Note: the PDK is modified. The flow below ran on IHP SG13G2 with a modified .lib file, in which the cells' delays, pin capacitances and power were randomly rescaled. The results are therefore not those of the original IHP SG13G2. The other PDK files (.lef, .gds, wire RC) are unchanged.

==> src/rtl/debug_pkg.sv <==
`default_nettype none
// ============================================================================
//  Module   : debug_pkg
//  Purpose  : Shared constants, state encodings and byte-select helper for
//             the register-dump UART transmitter.
//  Revision : 1.0  initial release
// ============================================================================
package debug_pkg;

    // 50 MHz pipeline clock / 115200 baud
    localparam int c_CLKS_PER_BIT_DEFAULT = 434;
    localparam int c_BYTES_PER_REG        = 4;

    // State encodings shared by the sequencer (IDLE/LOAD/SEND/FIN)
    // and the byte serialiser (IDLE/START/DATA/STOP).
    localparam logic [2:0] c_ST_IDLE  = 3'd0;
    localparam logic [2:0] c_ST_LOAD  = 3'd1;
    localparam logic [2:0] c_ST_START = 3'd2;
    localparam logic [2:0] c_ST_DATA  = 3'd3;
    localparam logic [2:0] c_ST_STOP  = 3'd4;
    localparam logic [2:0] c_ST_SEND  = 3'd5;
    localparam logic [2:0] c_ST_FIN   = 3'd6;

    // Byte idx of a 32-bit word, most significant byte first (idx 0 = [31:24]).
    function automatic logic [7:0] reg_byte(input logic [31:0] i_word,
                                            input logic [1:0]  i_idx);
        logic [7:0] r;
        case (i_idx)
            2'd0:    r = i_word[31:24];
            2'd1:    r = i_word[23:16];
            2'd2:    r = i_word[15:8];
            default: r = i_word[7:0];
        endcase
        return r;
    endfunction

endpackage
`default_nettype wire

==> src/rtl/uart_tx_byte.sv <==
`default_nettype none
// ============================================================================
//  Module   : uart_tx_byte
//  Purpose  : 8N1 byte serialiser. A tx_start accepted in the last cycle of
//             a stop bit chains the next frame with no idle gap.
//  Revision : 1.0  initial release
// ============================================================================
module uart_tx_byte
    import debug_pkg::*;
#(
    parameter int CLKS_PER_BIT = c_CLKS_PER_BIT_DEFAULT
) (
    input  logic       clk,
    input  logic       reset,
    input  logic       tx_start,
    input  logic [7:0] tx_data,
    output logic       tx,
    output logic       tx_done
);

    localparam int                 c_CNT_W     = (CLKS_PER_BIT > 1) ? $clog2(CLKS_PER_BIT) : 1;
    localparam logic [c_CNT_W-1:0] c_BAUD_LAST = c_CNT_W'(CLKS_PER_BIT - 1);

    logic [2:0]         r_state;
    logic [2:0]         w_next_state;
    logic [c_CNT_W-1:0] r_baud;
    logic [2:0]         r_bit;
    logic [7:0]         r_shift;
    logic               w_bit_end;
    logic               w_load;

    assign w_bit_end = (r_baud == c_BAUD_LAST);
    // A new byte is taken when idle or exactly as the current stop bit ends.
    assign w_load    = tx_start && ((r_state == c_ST_IDLE) ||
                                    ((r_state == c_ST_STOP) && w_bit_end));

    // State register
    always_ff @(posedge clk) begin
        if (reset) begin
            r_state <= c_ST_IDLE;
        end else begin
            r_state <= w_next_state;
        end
    end

    // Next-state logic: advance one frame phase per completed bit period
    always_comb begin
        w_next_state = r_state;
        case (r_state)
            c_ST_IDLE:  if (tx_start) w_next_state = c_ST_START;
            c_ST_START: if (w_bit_end) w_next_state = c_ST_DATA;
            c_ST_DATA:  if (w_bit_end && (r_bit == 3'd7)) w_next_state = c_ST_STOP;
            c_ST_STOP:  if (w_bit_end) w_next_state = tx_start ? c_ST_START : c_ST_IDLE;
            default:    w_next_state = c_ST_IDLE;
        endcase
    end

    // Baud counter, bit counter and shift register
    always_ff @(posedge clk) begin
        if (reset) begin
            r_baud  <= '0;
            r_bit   <= '0;
            r_shift <= '0;
        end else if (w_load) begin
            r_baud  <= '0;
            r_bit   <= '0;
            r_shift <= tx_data;
        end else if (r_state == c_ST_IDLE) begin
            r_baud  <= '0;
        end else if (w_bit_end) begin
            r_baud <= '0;
            if (r_state == c_ST_DATA) begin
                r_shift <= {1'b0, r_shift[7:1]};
                r_bit   <= r_bit + 3'd1;
            end
        end else begin
            r_baud <= r_baud + c_CNT_W'(1);
        end
    end

    // Line output and end-of-frame strobe
    always_comb begin
        tx      = 1'b1;
        tx_done = 1'b0;
        case (r_state)
            c_ST_START: tx = 1'b0;
            c_ST_DATA:  tx = r_shift[0];
            c_ST_STOP:  tx_done = w_bit_end;
            default:    tx = 1'b1;
        endcase
    end

endmodule
`default_nettype wire

==> src/rtl/reg_dump_uart_tx.sv <==
`default_nettype none
// ============================================================================
//  Module   : reg_dump_uart_tx
//  Purpose  : Dumps NUM_REGS 32-bit registers (4 bytes each, MSB first) over
//             an 8N1 UART line on a single dump_start pulse.
//  Revision : 1.0  initial release
// ============================================================================
module reg_dump_uart_tx
    import debug_pkg::*;
#(
    parameter int CLKS_PER_BIT = c_CLKS_PER_BIT_DEFAULT,
    parameter int NUM_REGS     = 32
) (
    input  logic        clk,
    input  logic        reset,
    input  logic        dump_start,
    output logic [4:0]  reg_sel,
    input  logic [31:0] reg_data,
    output logic        tx,
    output logic        busy,
    output logic        done
);

    localparam logic [4:0] c_LAST_SEL  = 5'(NUM_REGS - 1);
    localparam logic [1:0] c_LAST_BYTE = 2'(c_BYTES_PER_REG - 1);

    logic [2:0]  r_state;
    logic [2:0]  w_next_state;
    logic [4:0]  r_sel;
    logic [1:0]  r_byte;
    logic [31:0] r_sh;
    logic        w_tx_start;
    logic [7:0]  w_tx_data;
    logic        w_tx_done;
    logic        w_reg_end;

    assign w_reg_end = w_tx_done && (r_byte == c_LAST_BYTE);
    assign reg_sel   = r_sel;

    // State register
    always_ff @(posedge clk) begin
        if (reset) begin
            r_state <= c_ST_IDLE;
        end else begin
            r_state <= w_next_state;
        end
    end

    // Next-state logic: sequence registers and bytes around the serialiser
    always_comb begin
        w_next_state = r_state;
        case (r_state)
            c_ST_IDLE: if (dump_start) w_next_state = c_ST_LOAD;
            c_ST_LOAD: w_next_state = c_ST_SEND;
            c_ST_SEND: if (w_reg_end) w_next_state = (r_sel < c_LAST_SEL) ? c_ST_LOAD : c_ST_FIN;
            c_ST_FIN:  w_next_state = c_ST_IDLE;
            default:   w_next_state = c_ST_IDLE;
        endcase
    end

    // Register index, byte index and the register snapshot
    always_ff @(posedge clk) begin
        if (reset) begin
            r_sel  <= '0;
            r_byte <= '0;
            r_sh   <= '0;
        end else begin
            case (r_state)
                c_ST_IDLE: begin
                    if (dump_start) begin
                        r_sel  <= '0;
                        r_byte <= '0;
                    end
                end
                c_ST_LOAD: r_sh <= reg_data;
                c_ST_SEND: begin
                    if (w_tx_done) begin
                        if (r_byte != c_LAST_BYTE) begin
                            r_byte <= r_byte + 2'd1;
                        end else if (r_sel < c_LAST_SEL) begin
                            r_sel  <= r_sel + 5'd1;
                            r_byte <= '0;
                        end
                    end
                end
                c_ST_FIN: begin
                    r_sel  <= '0;
                    r_byte <= '0;
                end
                default: ;
            endcase
        end
    end

    // Outputs: serialiser feed, busy and done
    always_comb begin
        w_tx_start = 1'b0;
        w_tx_data  = reg_byte(r_sh, r_byte + 2'd1);
        busy       = 1'b0;
        done       = 1'b0;
        case (r_state)
            c_ST_LOAD: begin
                // Same value that r_sh captures on this edge.
                w_tx_start = 1'b1;
                w_tx_data  = reg_data[31:24];
                busy       = 1'b1;
            end
            c_ST_SEND: begin
                w_tx_start = w_tx_done && (r_byte != c_LAST_BYTE);
                busy       = 1'b1;
            end
            c_ST_FIN: done = 1'b1;
            default: ;
        endcase
    end

    uart_tx_byte #(
        .CLKS_PER_BIT (CLKS_PER_BIT)
    ) u_ser (
        .clk      (clk),
        .reset    (reset),
        .tx_start (w_tx_start),
        .tx_data  (w_tx_data),
        .tx       (tx),
        .tx_done  (w_tx_done)
    );

endmodule
`default_nettype wire

==> config.mk <==
export PLATFORM = ihp-sg13g2
export DESIGN_NAME = reg_dump_uart_tx
export DESIGN_NICKNAME = d
export VERILOG_FILES = /design/src/rtl/debug_pkg.sv /design/src/rtl/uart_tx_byte.sv /design/src/rtl/reg_dump_uart_tx.sv
export SDC_FILE = /design/constraint.sdc
export NUM_CORES = 1
export LEC_CHECK = 0
export BUFFER_PORTS_ARGS = -buffer_cell sg13g2_buf_2
export CAP_MARGIN = 10
export CORE_MARGIN = 20
export CORE_UTILIZATION = 30
export CTS_CLUSTER_DIAMETER = 80
export DETAILED_ROUTE_END_ITERATION = 10
export LIB_FILES = /design/modified/sg13g2_stdcell_typ_1p20V_25C.lib
export SLEW_MARGIN = 10
export SYNTH_ARGS = -nofsm -noshare
export SYNTH_HDL_FRONTEND = slang
export SYNTH_HIERARCHICAL = 1
export SYNTH_SLANG_ARGS = --single-unit
==> constraint.sdc <==
create_clock -name clk -period 3.41 [get_ports clk]
set_clock_uncertainty 0.05 [all_clocks]
set_input_delay 0.1705 -clock clk [delete_from_list [all_inputs] [get_ports clk]]
set_output_delay 0.1705 -clock clk [all_outputs]
set_load 0.03 [all_outputs]
==> ihp-sg13g2_excerpts/config.mk <==
# Excerpt of ihp-sg13g2/config.mk
# A value set with ?= is a default, which the design's own settings replace.
export DONT_USE_CELLS += \
sg13g2_lgcp_1 \
sg13g2_sighold \
sg13g2_slgcp_1 \
sg13g2_dfrbp_2
export MIN_ROUTING_LAYER    ?= Metal2
export MAX_ROUTING_LAYER    ?= Metal5
==> ihp-sg13g2_excerpts/tech.lef <==
# Excerpt of ihp-sg13g2/lef/sg13g2_tech.lef
LAYER Metal1
  TYPE ROUTING ;
  DIRECTION HORIZONTAL ;
  PITCH 0.42 ;
  WIDTH 0.16 ;
END Metal1
LAYER Metal2
  TYPE ROUTING ;
  DIRECTION VERTICAL ;
  PITCH 0.48 ;
  WIDTH 0.20 ;
END Metal2
LAYER Metal3
  TYPE ROUTING ;
  DIRECTION HORIZONTAL ;
  PITCH 0.42 ;
  WIDTH 0.20 ;
END Metal3
LAYER Metal4
  TYPE ROUTING ;
  DIRECTION VERTICAL ;
  PITCH 0.48 ;
  WIDTH 0.20 ;
END Metal4
LAYER Metal5
  TYPE ROUTING ;
  DIRECTION HORIZONTAL ;
  PITCH 0.42 ;
  WIDTH 0.20 ;
END Metal5
# Excerpt of ihp-sg13g2/lef/sg13g2_stdcell.lef
SITE CoreSite
  CLASS CORE ;
  SIZE 0.48 BY 3.78 ;
END CoreSite
==> ihp-sg13g2_excerpts/setRC.tcl <==
# Excerpt of ihp-sg13g2/setRC.tcl
# kohm/um and pF/um, for estimates until the routed wires are extracted.
set_layer_rc -layer Metal2 -resistance 2.53519E-03 -capacitance 1.69121E-04
set_layer_rc -layer Metal3 -resistance 1.54329E-03 -capacitance 1.82832E-04
set_layer_rc -layer Metal4 -resistance 6.31424E-04 -capacitance 1.66454E-04
set_layer_rc -layer Metal5 -resistance 6.84051E-04 -capacitance 8.57431E-05
set_wire_rc -signal -resistance 2.07259E-03 -capacitance 1.73072E-04
set_wire_rc -clock -resistance 2.48603E-03 -capacitance 1.44812E-04
==> ihp-sg13g2_excerpts/modified/cells.lib <==
/* modified .lib: these are not the original PDK's values */
/* An excerpt, not the whole library; the values are the modified ones that the flow read. It holds,
   for a selection of cell families, the type with the most total area after synthesis of run 1. It
   also covers part of the worst setup path after synthesis of run 1. Delay tables are given for
   some arcs of that path, cut to the rows and columns near its slews and loads. The other tables
   are samples, cut to their first index points. Everything else is left out. */
/* /design/modified/sg13g2_stdcell_typ_1p20V_25C.lib (modified) */
library (sg13g2_stdcell_typ_1p20V_25C) {
  delay_model : table_lookup;
  capacitive_load_unit (1,pf);
  leakage_power_unit : "1pW";
  time_unit : "1ns";
  voltage_unit : "1V";
  input_threshold_pct_fall : 50;
  input_threshold_pct_rise : 50;
  nom_voltage : 1.2;
  output_threshold_pct_fall : 50;
  output_threshold_pct_rise : 50;
  slew_lower_threshold_pct_fall : 20;
  slew_lower_threshold_pct_rise : 20;
  slew_upper_threshold_pct_fall : 80;
  slew_upper_threshold_pct_rise : 80;
  power_lut_template (POWER_7x7ds1) {
    variable_1 : input_transition_time;
    variable_2 : total_output_net_capacitance;
  }
  lu_table_template (TIMING_DELAY_7x7ds1) {
    variable_1 : input_net_transition;
    variable_2 : total_output_net_capacitance;
  }
  power_lut_template (passive_POWER_7x1ds1) {
    variable_1 : input_transition_time;
  }
  cell (sg13g2_a21oi_1) {
    area : 9.072;
    cell_leakage_power : 53.8042;
    pin (Y) {
      direction : "output";
      function : "!((A1*A2)+B1)";
      max_capacitance : 0.3;
      internal_power () {
        related_pin : "B1";
        rise_power (POWER_7x7ds1) {
          index_1 ("0.0186, 0.0966, 0.174");
          index_2 ("0.001, 0.0234");
          values ( \
            "0.00127877, 0.00153391", \
            "0.00124488, 0.00139201", \
            "0.00133269, 0.00134835" \
          );
        }
      }
    }
    pin (A1) {
      direction : "input";
      capacitance : 0.00262211;
    }
    pin (A2) {
      direction : "input";
      capacitance : 0.00265306;
    }
    pin (B1) {
      direction : "input";
      capacitance : 0.00250411;
    }
  }
  cell (sg13g2_a21oi_2) {
    area : 14.5152;
    pin (Y) {
      direction : "output";
      function : "!((A1*A2)+B1)";
      max_capacitance : 0.6;
      timing () {
        related_pin : "A2";
        timing_sense : negative_unate;
        timing_type : combinational;
        cell_fall (TIMING_DELAY_7x7ds1) {
          index_1 ("0.0186, 0.0966");
          index_2 ("0.001, 0.0468");
          values ( \
            "0.0399106, 0.135166", \
            "0.0673265, 0.171806" \
          );
        }
      }
    }
    pin (A1) {
      direction : "input";
      capacitance : 0.00505734;
    }
    pin (A2) {
      direction : "input";
      capacitance : 0.00528984;
    }
    pin (B1) {
      direction : "input";
      capacitance : 0.0049069;
    }
  }
  cell (sg13g2_and3_1) {
    area : 12.7008;
    cell_leakage_power : 126.129;
    pin (X) {
      direction : "output";
      function : "(A*B*C)";
      max_capacitance : 0.3;
      timing () {
        related_pin : "B";
        timing_sense : positive_unate;
        timing_type : combinational;
        cell_rise (TIMING_DELAY_7x7ds1) {
          index_1 ("0.0966, 0.174");
          index_2 ("0.001, 0.0234");
          values ( \
            "0.145355, 0.230685", \
            "0.170863, 0.258058" \
          );
        }
      }
    }
    pin (A) {
      direction : "input";
      capacitance : 0.00174965;
    }
    pin (B) {
      direction : "input";
      capacitance : 0.00173494;
    }
    pin (C) {
      direction : "input";
      capacitance : 0.00174051;
    }
  }
  cell (sg13g2_buf_2) {
    area : 9.072;
    cell_leakage_power : 132.528;
    pin (X) {
      direction : "output";
      function : "A";
      max_capacitance : 0.6;
    }
    pin (A) {
      direction : "input";
      capacitance : 0.0024621;
    }
  }
  cell (sg13g2_buf_4) {
    area : 14.5152;
    pin (X) {
      direction : "output";
      function : "A";
      max_capacitance : 1.2;
      timing () {
        related_pin : "A";
        timing_sense : positive_unate;
        timing_type : combinational;
        cell_fall (TIMING_DELAY_7x7ds1) {
          index_1 ("0.0186, 0.0966");
          index_2 ("0.001, 0.0936");
          values ( \
            "0.0605713, 0.122847", \
            "0.0968497, 0.160103" \
          );
        }
      }
    }
    pin (A) {
      direction : "input";
      capacitance : 0.00348002;
    }
  }
  cell (sg13g2_dfrbpq_1) {
    area : 48.9888;
    cell_leakage_power : 255.258;
    pin (Q) {
      direction : "output";
      function : "IQ";
      max_capacitance : 0.3;
      timing () {
        related_pin : "CLK";
        timing_sense : non_unate;
        timing_type : rising_edge;
        cell_fall (TIMING_DELAY_7x7ds1) {
          index_1 ("0.0186, 0.0966, 0.174");
          index_2 ("0.001, 0.0234");
          values ( \
            "0.158914, 0.215392", \
            "0.197651, 0.254259", \
            "0.223692, 0.28027" \
          );
        }
      }
    }
    pin (CLK) {
      direction : "input";
      capacitance : 0.00243732;
      internal_power () {
        rise_power (passive_POWER_7x1ds1) {
          index_1 ("0.0186, 0.0966, 0.174");
          values ( \
            "0.00740136, 0.00714254, 0.00716022" \
          );
        }
      }
    }
    pin (D) {
      direction : "input";
      capacitance : 0.00124927;
    }
    pin (RESET_B) {
      direction : "input";
      capacitance : 0.00447626;
    }
    ff (IQ,IQN) {
      clear : "RESET_B'";
      clocked_on : "CLK";
      next_state : "D";
    }
  }
  cell (sg13g2_inv_1) {
    area : 5.4432;
    cell_leakage_power : 38.432;
    pin (Y) {
      direction : "output";
      function : "!(A)";
      max_capacitance : 0.3;
      timing () {
        related_pin : "A";
        timing_sense : negative_unate;
        timing_type : combinational;
        cell_rise (TIMING_DELAY_7x7ds1) {
          index_1 ("0.0186, 0.0966, 0.174");
          index_2 ("0.001, 0.0234, 0.039");
          values ( \
            "0.0230325, 0.0950845, 0.143513", \
            "0.0446134, 0.142664, 0.193023", \
            "0.0553944, 0.180354, 0.236585" \
          );
        }
      }
    }
    pin (A) {
      direction : "input";
      capacitance : 0.00200722;
    }
  }
  cell (sg13g2_mux4_1) {
    area : 38.1024;
    cell_leakage_power : 195.29;
    pin (X) {
      direction : "output";
      function : "(A0*(!S0*!S1))+(A1*(S0*!S1))+(A2*(!S0*S1))+(A3*(S0*S1))";
      max_capacitance : 0.3;
      timing () {
        related_pin : "A0";
        timing_sense : positive_unate;
        timing_type : combinational;
        cell_rise (TIMING_DELAY_7x7ds1) {
          index_1 ("0.0186, 0.0966, 0.174");
          index_2 ("0.001, 0.0234, 0.039");
          values ( \
            "0.104495, 0.165053, 0.199228", \
            "0.129539, 0.1902, 0.224388", \
            "0.150482, 0.211864, 0.246067" \
          );
        }
      }
    }
    pin (A0) {
      direction : "input";
      capacitance : 0.00292152;
    }
    pin (A1) {
      direction : "input";
      capacitance : 0.00289773;
    }
    pin (A2) {
      direction : "input";
      capacitance : 0.0029201;
    }
    pin (A3) {
      direction : "input";
      capacitance : 0.00298495;
    }
    pin (S0) {
      direction : "input";
      capacitance : 0.00866122;
    }
    pin (S1) {
      direction : "input";
      capacitance : 0.00526895;
    }
  }
  cell (sg13g2_nand2_1) {
    area : 7.2576;
    cell_leakage_power : 58.4968;
    pin (Y) {
      direction : "output";
      function : "!(A*B)";
      max_capacitance : 0.3;
      internal_power () {
        related_pin : "B";
        rise_power (POWER_7x7ds1) {
          index_1 ("0.0186, 0.0966, 0.174");
          index_2 ("0.001, 0.0234");
          values ( \
            "0.00113171, 0.00121731", \
            "0.0010432, 0.00113833", \
            "0.0011107, 0.00110255" \
          );
        }
      }
    }
    pin (A) {
      direction : "input";
      capacitance : 0.00308795;
    }
    pin (B) {
      direction : "input";
      capacitance : 0.00318659;
    }
  }
  cell (sg13g2_nand3_1) {
    area : 9.072;
    pin (Y) {
      direction : "output";
      function : "!(A*B*C)";
      max_capacitance : 0.3;
      timing () {
        related_pin : "B";
        timing_sense : negative_unate;
        timing_type : combinational;
        cell_rise (TIMING_DELAY_7x7ds1) {
          index_1 ("0.0186, 0.0966");
          index_2 ("0.001, 0.0234");
          values ( \
            "0.0313094, 0.098681", \
            "0.0604698, 0.144608" \
          );
        }
      }
    }
    pin (A) {
      direction : "input";
      capacitance : 0.00308135;
    }
    pin (B) {
      direction : "input";
      capacitance : 0.00322015;
    }
    pin (C) {
      direction : "input";
      capacitance : 0.00318771;
    }
  }
  cell (sg13g2_nor2_1) {
    area : 7.2576;
    cell_leakage_power : 72.1434;
    pin (Y) {
      direction : "output";
      function : "!(A+B)";
      max_capacitance : 0.3;
    }
    pin (A) {
      direction : "input";
      capacitance : 0.00240214;
    }
    pin (B) {
      direction : "input";
      capacitance : 0.00230606;
    }
  }
  cell (sg13g2_nor3_1) {
    area : 9.072;
    pin (Y) {
      direction : "output";
      function : "!(A+B+C)";
      max_capacitance : 0.3;
      timing () {
        related_pin : "C";
        timing_sense : negative_unate;
        timing_type : combinational;
        cell_rise (TIMING_DELAY_7x7ds1) {
          index_1 ("0.0186, 0.0966");
          index_2 ("0.001, 0.0234");
          values ( \
            "0.0417772, 0.194486", \
            "0.0607453, 0.216843" \
          );
        }
      }
    }
    pin (A) {
      direction : "input";
      capacitance : 0.00237867;
    }
    pin (B) {
      direction : "input";
      capacitance : 0.00238759;
    }
    pin (C) {
      direction : "input";
      capacitance : 0.00229002;
    }
  }
  cell (sg13g2_o21ai_1) {
    area : 9.072;
    cell_leakage_power : 110.177;
    pin (Y) {
      direction : "output";
      function : "!((A1+A2)*B1)";
      max_capacitance : 0.3;
      timing () {
        related_pin : "A1";
        timing_sense : negative_unate;
        timing_type : combinational;
        cell_rise (TIMING_DELAY_7x7ds1) {
          index_1 ("0.0186, 0.0966, 0.174");
          index_2 ("0.001, 0.0234, 0.039");
          values ( \
            "0.05481, 0.183374, 0.271407", \
            "0.0781856, 0.209946, 0.298211", \
            "0.0933849, 0.232687, 0.321275" \
          );
        }
      }
    }
    pin (A1) {
      direction : "input";
      capacitance : 0.00256238;
    }
    pin (A2) {
      direction : "input";
      capacitance : 0.00253886;
    }
    pin (B1) {
      direction : "input";
      capacitance : 0.00243932;
    }
  }
  cell (sg13g2_or3_1) {
    area : 12.7008;
    cell_leakage_power : 106.073;
    pin (X) {
      direction : "output";
      function : "(A+B+C)";
      max_capacitance : 0.3;
      timing () {
        related_pin : "A";
        timing_sense : positive_unate;
        timing_type : combinational;
        cell_fall (TIMING_DELAY_7x7ds1) {
          index_1 ("0.0186, 0.0966, 0.174");
          index_2 ("0.001, 0.0234");
          values ( \
            "0.156899, 0.245333", \
            "0.188768, 0.277385", \
            "0.211016, 0.301029" \
          );
        }
      }
    }
    pin (A) {
      direction : "input";
      capacitance : 0.00246452;
    }
    pin (B) {
      direction : "input";
      capacitance : 0.00240125;
    }
    pin (C) {
      direction : "input";
      capacitance : 0.00228293;
    }
  }
  cell (sg13g2_tiehi) {
    area : 7.2576;
    cell_leakage_power : 26.7104;
    pin (L_HI) {
      direction : "output";
      function : "1";
    }
  }
  cell (sg13g2_xnor2_1) {
    area : 14.5152;
    cell_leakage_power : 167.5;
    pin (Y) {
      direction : "output";
      function : "!(A^B)";
      max_capacitance : 0.3;
      timing () {
        related_pin : "A";
        timing_sense : non_unate;
        timing_type : combinational;
        cell_rise (TIMING_DELAY_7x7ds1) {
          index_1 ("0.0186, 0.0966, 0.174");
          index_2 ("0.001, 0.0234, 0.039");
          values ( \
            "0.0679951, 0.233019, 0.345434", \
            "0.102422, 0.273229, 0.386099", \
            "0.123809, 0.307959, 0.421804" \
          );
        }
      }
    }
    pin (A) {
      direction : "input";
      capacitance : 0.00573423;
    }
    pin (B) {
      direction : "input";
      capacitance : 0.00519008;
    }
  }
}
(results with the modified .lib)
* Word-level counts from Yosys, hierarchy flattened *
Index checks and enable logic that the tools add are counted.

storage, ports and cells
  flip-flop bits (word level) = 65
  output and inout bits = 8
  word-level logic and storage cells = 89

cells by class
  $add $sub $neg = 4
  order comparisons = 1
  equal/unequal tests = 23
  multiplexer cells = 31
  bitwise logic cells = 1
  reduce and logical (&&, ||, !) cells = 21

operators by type and width
  cell                   count
  $mux W8                5
  $pmux W8 S3            1
  $mux W3                7
  $mux W5                4
  $pmux W5 S3            1
  $eq A3 B3 Y1 const B   4
  $ne A2 B2 Y1 const B   6
  $pmux W3 S4            1
  $mux W2                5
  $ne A2 B1 Y1 const B   5
  $add A9 B1 Y9 const B  1
  $eq A9 B9 Y1 const B   1
  $pmux W3 S3            1
  $reduce_and A4 Y1      2
  $eq A3 B2 Y1 const B   2
  $logic_not A3 Y1       2
  $pmux W2 S3            1
  $reduce_and A3 Y1      2
  $add A5 B1 Y5 const B  1
  $logic_and A1 B1 Y1    5
  $lt A5 B5 Y1 const B   1
  $reduce_and A5 Y1      1
  $eq A2 B2 Y1 const B   2
  $pmux W1 S2            2
  other kinds (14)       18

* Longest topological paths before layout *
Gate-level depths: netlist of run 1.

  depth in word-level cells = 7
  mapped depth = 10
  mapped depth without buffers = 9

* By module *
The synthesis of run 1 kept the hierarchy.

by module, submodules not included
  module            times used  cells an instance  area an instance (sq um)  seq. area each (sq um)
  reg_dump_uart_tx  1           251                4,062.4                   2,057.5
  uart_tx_byte      1           128                2,155.5                   1,126.7

* Worst setup path before layout of run 1 *
No wires, ideal clock.

  path kind = flip-flop to flip-flop
  start point = reg u_ser.r_baud[1]
  end point = reg u_ser.r_shift[7]
  setup time = 0.127 ns
  arrival = 1.224 ns
  required time = 3.233 ns
  path slack = 2.009 ns
  stages on the path, launching flop included = 11
  period minus slack after synthesis = 1.401 ns
  path through = dfrbpq_1 > or3_1 > nor3_1 > and3_1 > nand2_1 > a21oi_1 > nand2_1 > a21o_1 > buf_4 > nand3_1 > a21oi_2

on the way
  word-level cells in the longest chain between the ends = 7

RTL lines
  item                                                          line                     RTL
  start: declaration                                            uart_tx_byte.sv:26       logic [c_CNT_W-1:0] r_baud;
  start signal: assignment                                      uart_tx_byte.sv:77       r_baud <= r_baud + c_CNT_W'(1);
  $eq A9 B9 Y1 *                                                uart_tx_byte.sv:32       assign w_bit_end = (r_baud == c_BAUD_LAST);
  $mux W1 *                                                     uart_tx_byte.sv:85       case (r_state)
  named net w_tx_done                                           reg_dump_uart_tx.sv:34   logic w_tx_done;
  $logic_and A1 B1 Y1 *                                         reg_dump_uart_tx.sv:109  w_tx_start = w_tx_done && (r_byte != c_LAST_BYTE);
  $pmux W1 S2 *                                                 reg_dump_uart_tx.sv:101  case (r_state)
  named net w_tx_start                                          reg_dump_uart_tx.sv:32   logic w_tx_start;
  $logic_and A1 B1 Y1 *                                         uart_tx_byte.sv:34       assign w_load = tx_start && ((r_state == c_ST_IDLE) ||
  $ne A2 B1 Y1 (no line) or $reduce_bool A2 Y1 (tied branches)  --
  $reduce_and A3 Y1 (no line)                                   --
  end signal: assignment                                        uart_tx_byte.sv:67       r_shift <= tx_data;
  end signal: assignment                                        uart_tx_byte.sv:73       r_shift <= {1'b0, r_shift[7:1]};
  end: declaration                                              uart_tx_byte.sv:28       logic [7:0] r_shift;

Mark *: on every way through the listed nets, which the timed path passes. The rest lies on a longest branch.
A chain may end at the register's enable or synchronous reset.

* Worst setup path in the final report of run 1 *
Same ends and word-level chain as after synthesis.

* Use of the excerpt's cells after synthesis of run 1 *
cells by type
  library cell                   count  area (sq um)
  dfrbpq_1                       65     3,184.3
  nand2_1                        93     675.0
  a21oi_1                        44     399.2
  mux4_1                         8      304.8
  nor2_1                         28     203.2
  nor3_1                         15     136.1
  inv_1                          19     103.4
  nand3_1                        10     90.7
  buf_2                          9      81.6
  xnor2_1                        5      72.6
  o21ai_1                        7      63.5
  buf_4                          4      58.1
  and3_1                         3      38.1
  a21oi_2                        2      29.0
  or3_1                          2      25.4
  tiehi                          2      14.5
  types not in the excerpt (18)  63     738.4
  total                          379    6,217.9

* Cell delays on the worst setup path before layout of run 1 *
No wires, ideal clock.

launch
  path kind = flip-flop to flip-flop
  clock arrival at the launching flip-flop = 0.0000 ns

arc by arc
  library cell  arc     transitions  input slew (ns)  fanout  output load (pF)  arc delay (ns)
  dfrbpq_1      CLK->Q  rise->fall   0.0000           5       0.0169            0.1898
  or3_1         A->X    fall->fall   0.0619           3       0.0068            0.1974
  nor3_1        C->Y    fall->rise   0.0538           4       0.0099            0.1118
  and3_1        B->X    rise->rise   0.1280           5       0.0120            0.1982
  nand2_1       A->Y    rise->fall   0.0759           1       0.0026            0.0579
  a21oi_1       A2->Y   fall->rise   0.0408           2       0.0058            0.0898
  nand2_1       A->Y    rise->fall   0.0814           2       0.0070            0.0824
  a21o_1        B1->X   fall->fall   0.0656           1       0.0033            0.1141
  buf_4         A->X    fall->fall   0.0285           10      0.0247            0.0812
  nand3_1       B->Y    fall->rise   0.0329           1       0.0054            0.0504
  a21oi_2       A2->Y   rise->fall   0.0489           1       0.0013            0.0511

at the end point
  arrival = 1.2240 ns
  required time = 3.2327 ns
  path slack = 2.0087 ns

(results with the modified .lib)
==> results of run 1 <==
-- routing by layer --
layer / wire length, um / vias up / global-route usage [%]
Metal1: - / 1541 / -
Metal2: 5922 / 1221 / 11.93
Metal3: 4650 / 40 / 7.382
Metal4: 205 / 2 / 0
Metal5: 12 / - / 0
-- critical path: cells and delay by family, from the launching register on --
| kind | cells | cell delay, ns |
|---|---|---|
| AO/OA/AOI/OAI | 3 | 0.31 |
| buffers and inverters | 1 | 0.14 |
| flip-flops | 1 | 0.22 |
| AND/OR/NAND/NOR | 6 | 0.85 |
-- state kept, by name, summed over array words and instances (netlist names) --
name,flops
u_ser/r_shift,8
u_ser/r_baud,9
reg_sel,5
r_byte,2
u_ser/r_state,3
r_state,3
u_ser/r_bit,3
r_sh,32
-- power groups by stage --
| stage | Combinational [mW] | Sequential (mW) | Clock [mW] |
|---|---|---|---|
| 2_1_floorplan | 0.0704 | 0.736 | 0 |
| 3_3_place_gp | 0.0982 | 0.740 | 0 |
| 3_5_place_dp | 0.100 | 0.741 | 0 |
| 4_1_cts | 0.101 | 0.736 | 0.838 |
| 5_1_grt | 0.118 | 0.738 | 0.873 |
| 6_report | 0.101 | 0.735 | 0.821 |
-- cell usage after synthesis --
cell and instances:
a21o_1 8, a21oi_1 44, a21oi_2 2, a221oi_1 4, a22oi_1 2, and2_1 2, and3_1 3, and4_1 1
buf_1 10, buf_2 9, buf_4 4, dfrbpq_1 65, inv_1 19, inv_4 1, mux2_1 7, mux4_1 8
nand2_1 93, nand2_2 1, nand2b_1 6, nand2b_2 1, nand3_1 10, nand3b_1 2, nand4_1 5, nor2_1 28
nor2_2 1, nor2b_1 3, nor3_1 15, nor4_1 3, o21ai_1 7, or2_2 1, or3_1 2, tiehi 2
xnor2_1 5, xor2_1 5
-- cell usage in the layout, fill, tap and decap left out, drive strengths merged, types with 2 or more instances in the layout --
cell / Yosys / layout
nor2: 29 / 29
nor2b: 3 / 3
a22oi: 2 / 2
a21o: 8 / 8
a221oi: 4 / 4
xnor2: 5 / 5
mux4: 8 / 8
xor2: 5 / 5
o21ai: 7 / 7
or3: 2 / 2
buf: 23 / 100
nand3: 10 / 10
a21oi: 46 / 46
and3: 3 / 3
and2: 2 / 2
inv: 20 / 20
mux2: 7 / 7
nand2b: 7 / 7
nor4: 3 / 3
nand4: 5 / 5
nor3: 15 / 15
dfrbpq: 65 / 65
nand2: 94 / 94
tiehi: 2 / 65
nand3b: 2 / 2
-- cells by family after synthesis --
kind of cell	count (synthesis)	synth area share [%]
and+or+nand+nor	177	23.20
other	2	0.2334
AOI/OAI and AO/OA	67	10.82
muxes	15	6.945
DFF	65	51.21
buffers and inverters	43	5.252
xor gates and xnor gates	10	2.334
-- metrics by stage --
step	instances	instance area [um^2]
after floorplan	442	6675
after global placement	487	7033
after detailed placement	487	7033
after CTS	519	7918
after global routing	519	7918
final	519	7918
-- worst max path at each step --
stage	startpoint	slack, ns	cells past startpoint	end
final	u_ser/r_baud[1]	1.72	10	u_ser/r_shift[7]
after global routing	u_ser/r_baud[5]	1.56	10	u_ser/r_bit[2]
after CTS	u_ser/r_baud[5]	1.68	10	u_ser/r_bit[2]
after detailed placement	u_ser/r_baud[7]	1.71	10	u_ser/r_shift[7]
after global placement	u_ser/r_baud[7]	1.78	10	u_ser/r_shift[7]
after floorplan	u_ser/r_baud[1]	2.01	10	u_ser/r_shift[7]
-- area by class of cell --
cell class              count  area, um^2
fillers                  1258       12150
flip-flops and latches     65        3184
multi-input cells         269        2693
clock buffers              32       885.4
repair buffers             68       569.7
tie cells                  65       471.7
inverters                  20       114.3
==> flow_results.org, run 1 <==
** Worst hold path
- The worst hold path belongs to the class in -> reg.
- Along the worst hold path, the cell count comes to 3.
- The worst hold path begins at reg_data[2].
- Worst Hold Path EP :: r_sh[2]

** Critical path
- Worst Reg-to-Reg Cells :: 10
- Delay contributed by the slowest stage of the critical path :: 0.23 ns
- Critical Path, Cell by Cell :: or3_1 -> nor3_1 -> and3_1 -> nand2_1 -> a21oi_1 -> nand2_1 -> a21o_1 -> buf_1 -> nand3_1 -> a21oi_2
- In this run the critical register-to-register path is launched from u_ser/r_baud[1].
- In this run the critical register-to-register path is captured at u_ser/r_shift[7].
- Kind of critical path :: reg -> reg
- For the worst setup path, the data arrival time is approximately 1.8 ns.
- The most numerous cell type found on the critical path is nand2_1.
- Across all register-to-register paths, the minimum setup slack is 1.72 ns.
- Among all stages on the critical path, the largest delay is contributed by and3_1.
- In this run the worst path has a maximum fanout of 8.
- Type of destination of the critical path :: flip-flop
- Required time of the worst setup path :: 3.51 ns
- STA classifies the critical path startpoint as a flip-flop.

** Route
- After detailed routing, the total wire length is 10790 um.
- Antenna-violating nets left :: 0
- The first routing iteration left 146 violations.
- Overall via count from detail_route :: around 2800
- Residual DRC :: 0
- Post-DR wirelength/cell :: 20.79 um
- The first detailed-routing pass took 4 iterations.
- Vias per cell :: ~5.4

** Synthesis
- Syn_area_per_cell :: 16.41 um^2
- Library cell with the largest summed area after synthesis :: dfrbpq_1
- Post-Syn Instances :: 379
- Ranked by total cell area, the synthesized netlist is headed by dfrbpq_1 (51%), nand2_1 (11%), a21oi_1 (6.4%).
- Count of yosys warnings during synthesis :: 4
- Synthesis-stage register bit count :: 65
- Synthesized area :: 6218 um^2
- In this run, distinct cell masters in the synthesized netlist total 34.
- Sequential cells were found to cover 51.21% of the synthesized design area.
- After synthesis, the largest area contributor takes up approximately 51% of total cell area.

** Timing
- Crit path time final :: 1.690 ns
- Maximum clock rate :: 591.9 MHz
- Of the available clock period, the critical path in the final layout requires 49.55%.
- The number of endpoints with negative hold slack in the final report was 0.
- Slew Limit Fails :: 0
- Slew at the pin closest to its max-slew limit :: 0.4363 ns
- Unrepaired setup endpoints after global routing :: no
- Worst rel slew slack :: roughly 83%
- Number of max-fanout violations in the final report :: 1
- In the final timing run, aggregate negative setup slack is 0 ns.
- Setup slack closes at between 1.5 and 2 ns.
- Final setup violation count :: 0
- Hold Worst Slack :: 0.02031 ns

** Cells and area
- Fin util :: 39.45%
- Area overhead of the layout relative to synthesis :: 27.34%
- After the last flow step, the layout net total stands at about 540.
- Fraction of final layout cells with drive strength greater than 1 :: 15.61%
- Number of diodes :: 0

** Power and ir drop
- Net switching is 20.79% of the power.
- Static leakage :: 383.2 nW
- IR analysis of the VDD net gives a maximum drop of 2.765 mV.
- Portion of total power attributed to combinational logic :: under 10%
- Pwr Total :: 1.657 mW
- In this run, the clock network consumes 49.5% of the power.
- The internal portion of the total power is 1.312 mW.
- Sequential share of power :: 44.4%
- In this run the power spent charging and discharging nets is 0.3444 mW.
- Power per standard cell area :: between 200 and 250 nW/um^2

** Clock tree
- TritonCTS built the clock tree.
- The root buffer cell chosen for the clock tree is buf_8.
- Number of buffers created by CTS :: 17
- Buffers inserted to repair hold after CTS numbered 0.
- Skew-Pair Late Insertion Delay :: 0.27 ns
- Count of H-tree levels built during CTS :: 4
- Clock sink total :: 65
- Clock-pin slew was measured on the worst setup and hold paths at 0.03 ns.
- CTS-repair resized insts :: 0
- After clock tree synthesis, the setup repair step added 0 buffers.
- In this run the deepest clock path goes through 2 buffers.

** GRT
- Total GRT Usage :: 4.697%
- The via count of the first global-routing pass is 2962.
- Global-route wire length before repair :: roughly 18000 um
- Antenna violations before repair :: 0
- Global-route congestion overflow total :: 0
- Entering global routing, the biggest net connects 17 pins.

** Placed design
- Half-perimeter wire length after placement :: 8480 um
- Worst setup slack after placement :: 1.714 ns
- IO Port Bufs :: 42
- Routability-driven placement congestion ratio :: 0.5025

** Floorplanning
- The floorplan has 37 rows.
- The die is 184.0 um tall.
- The die covers about 34000 um^2.
- Once the floorplan was initialized, standard cells occupied between 30% and 40% of the core.
- After floorplanning, the core was sized to cover 20070 um^2.
- Die span in x :: 184.0 um
- Number of top-level pins :: between 40 and 50
- Number of tap instances :: 0

** Run
- The tool flagged a number of max-cap violations equal to 0.

** Status
- Violated checks :: max-fanout violations
- The run finished, with violations left.
No activity file was read; power rests on OpenSTA's default activity.
==> inputs of run 2 (changes only) <==
- clock period: 3.41 -> 1.4 ns (I/O delays scaled with it)
(results with the modified .lib)
==> run 2 against run 1 <==
The run ends with max-fanout violations, negative setup slack unresolved. Sequential share of layout area decreased by 4.2 points. Combinational power increased to 3.2 times the previous value. Sequential power increased by 140%. Register-to-register slack got worse by 1.7 ns. Setup slack got worse by 1.7 ns. First-iteration DRC count decreased by 32%. Flip-flop and latch count unchanged. Critical path depth decreased by 2. Count of clock-buffer cells in the layout unchanged. Die area unchanged.
==> flow_results.org, run 2 (synthesis results as in run 1) <==
** Status
- The run finished, with violations left.
- The checks that failed: max-fanout violations, negative setup slack.

** Clock tree
- Skew-Pair Late Insertion Delay :: around 0.28 ns
- Clock sink total :: 65
- CTS built an H-tree with a depth of 4.
- Number of buffers created by CTS :: 17
- TritonCTS built the clock tree.
- The clock passes through at most 2 buffers.
- The tree is rooted in a buf_8.
- After clock tree synthesis, the clock-pin slew on the worst setup and hold paths is 0.03 ns.

** Route
- Iteration-0 DRC count of the detailed router :: between 90 and 100
- Post-DR wirelength/cell :: 20.29 um
- Summed over all nets, wire length on Metal4 after detailed routing comes to 457 um.
- Post-route Metal2 wirelength :: about 7000 um
- For this run, design rule violations remaining after detail routing come to 0.
- Antenna-violating nets left :: 0
- In the detailed route, the total length drawn on Metal3 is 4635 um.
- For this run, the detailed router's first-pass iteration total came to 4.
- Vias per cell :: 5.214
- The routed layout has 3071 vias.
- Final wirelength :: 11950 um

** GRT
- The first global-routing pass estimated 19350 um of wire.
- Global-route Metal4 utilization :: 0%
- Entering global routing, the biggest net connects 17 pins.
- Metal3 usage :: 7.330%
- Vias in the first global route :: around 3100
- Total GRT Usage :: 5.083%
- The number of antenna violations at the first check in global routing was 0.
- Metal2 routing resource usage after global routing :: about 14%
- In this run the most used layer during global routing was Metal2.
- Global-route congestion overflow total :: 0

** Placed design
- IO Port Bufs :: 42
- Timing analysis after detailed placement gives a worst setup slack of -0.02791 ns.
- At the end of routability-driven placement, the weighted congestion stood at 0.5139.
- In this run the cell area measured after placement is just over 7000 um^2.
- Half-perimeter wire length after placement :: 8626 um
- Placed Instances :: 507

** Timing
- Maximum clock rate :: just over 700 MHz
- Of the available clock period, the critical path in the final layout requires 100.4%.
- Setup repair after global routing could not meet its margin everywhere.
- Hold Vio Cnt, Final :: 0
- Across all hold checks on the routed design, the worst slack comes to roughly 0.019 ns.
- The max-slew violation total from the final report came to 0.
- Slew at the pin closest to its max-slew limit :: 0.3293 ns
- Setup violations remaining at the end of the flow were counted as 1.
- The number of max-fanout violations in the final report was 1.
- Crit path time final :: 1.405 ns
- In the final timing run, aggregate negative setup slack is -0.005375 ns.
- Fin worst setup slack :: -0.005375 ns
- Worst rel slew slack :: 86.87%

** Floorplanning
- Row generation in the floorplan step produced 37 rows.
- In this run the vertical extent of the chip is 184.0 um.
- Number of top-level pins :: 43
- The floorplan step set the die width to 184.0 um.
- The total area inside the core boundary comes to 20070 um^2.
- For this configuration, the core starts out at a cell density of 30.98%.
- Tap insertion was completed with 0 tapcells.
- Die area :: approximately 34000 um^2

** Cells and area
- Commonest non-fill, non-tap cell in the layout :: nand2_1
- Filler instances :: 1199
- Summing all multi-input logic gate instances after layout gives 2745 um^2.
- Cells fill 44.10% of the core in the end.
- Area overhead of the layout relative to synthesis :: 42.37%
- The sequential cells in the finished layout cover a total of 3184 um^2.
- Total non-filler cell area in the finished layout :: 8852 um^2
- The post-route netlist has 18.17% of its cells at a drive strength greater than 1.
- Max reg flops :: 32
- Number of diodes :: 0
- Final Instance Count excl. Fillers :: 589
- The largest registers in the layout are r_sh (32), u_ser/r_baud (9), u_ser/r_shift (8).
- Highest-count cells in the layout ignoring fill and taps :: nand2_1 (90), dfrbpq_1 (65), tiehi (65), buf_2 (64), buf_1 (50)
- Register with the most flip-flops :: r_sh
- Count of nets after finishing :: 611

** Critical path
- Type of destination of the critical path :: flip-flop
- Data arrival time of the critical path :: 1.49 ns
- STA classifies the critical path startpoint as a flip-flop.
- The setup path with the least slack is of type reg -> reg.
- Along the worst path, the maximum fanout reaches 5.
- Data on the critical path is required at its endpoint by 1.48 ns.

** Worst hold path
- Worst Hold Class :: in -> reg

** Power and ir drop
- After layout, the design draws a total of 4.120 mW.
- Power spread over the standard cell area amounts to 465.4 nW/um^2.
- Worst IR Drop VDD :: roughly 13 mV
- Static leakage :: ~370 nW

** Run
- Number of maximum-capacitance constraint violations :: 0
## run 2: cell types whose count changed in the layout (fill, tap and decap cells not counted), sizes merged
cell         delta
dlygate4sd3    +33
buf            +37
## run 2: power breakdown
part	internal [mW]	switching (mW)
combinational	0.141	0.186
sequential	1.76	0.0315
clock	1.35	0.649
## run 2: final timing paths
path / from / to / slack [ns] / depth (start not counted)
hold reg to reg: u_ser/r_bit[2] / u_ser/r_bit[2] / 0.24 / 2
setup / recovery: u_ser/r_baud[3] / reg_sel[1] / -0.005 / 8
setup reg to reg: u_ser/r_baud[3] / reg_sel[1] / -0.005 / 8
hold / removal: reg_data[30] / r_sh[30] / 0.02 / 3
## run 2: per-layer routing
layer / share of wire, % / vias to the layer above
Metal1: - / 1677
Metal2: 57 / 1324
Metal3: 39 / 66
Metal4: 3.8 / 4
Metal5: 0.20 / -
## run 2: layout make-up
type / instances / area share [%]
sequential: 65 / 35.97
multi-input combinational: 269 / 31.01
timing repair buffer: 138 / 16.40
clock buffer: 32 / 10.00
tie: 65 / 5.329
inverter: 20 / 1.291
## run 2: what timing repair did
item	4_1_cts	5_1_grt
resized for setup	4	14
setup buffers	4	13
pin swaps	5	11
setup endpoints to repair	10	22
hold buffers	33	0
hold endpoints to repair	35	0
## run 2: critical path: stages, from the launching register on
cell      delay [ns]
dfrbpq_1        0.18
or3_1           0.20
nor3_2          0.08
and3_1          0.17
and2_1          0.13
a22oi_1         0.12
buf_1           0.10
a21o_1          0.11
a221oi_1        0.12
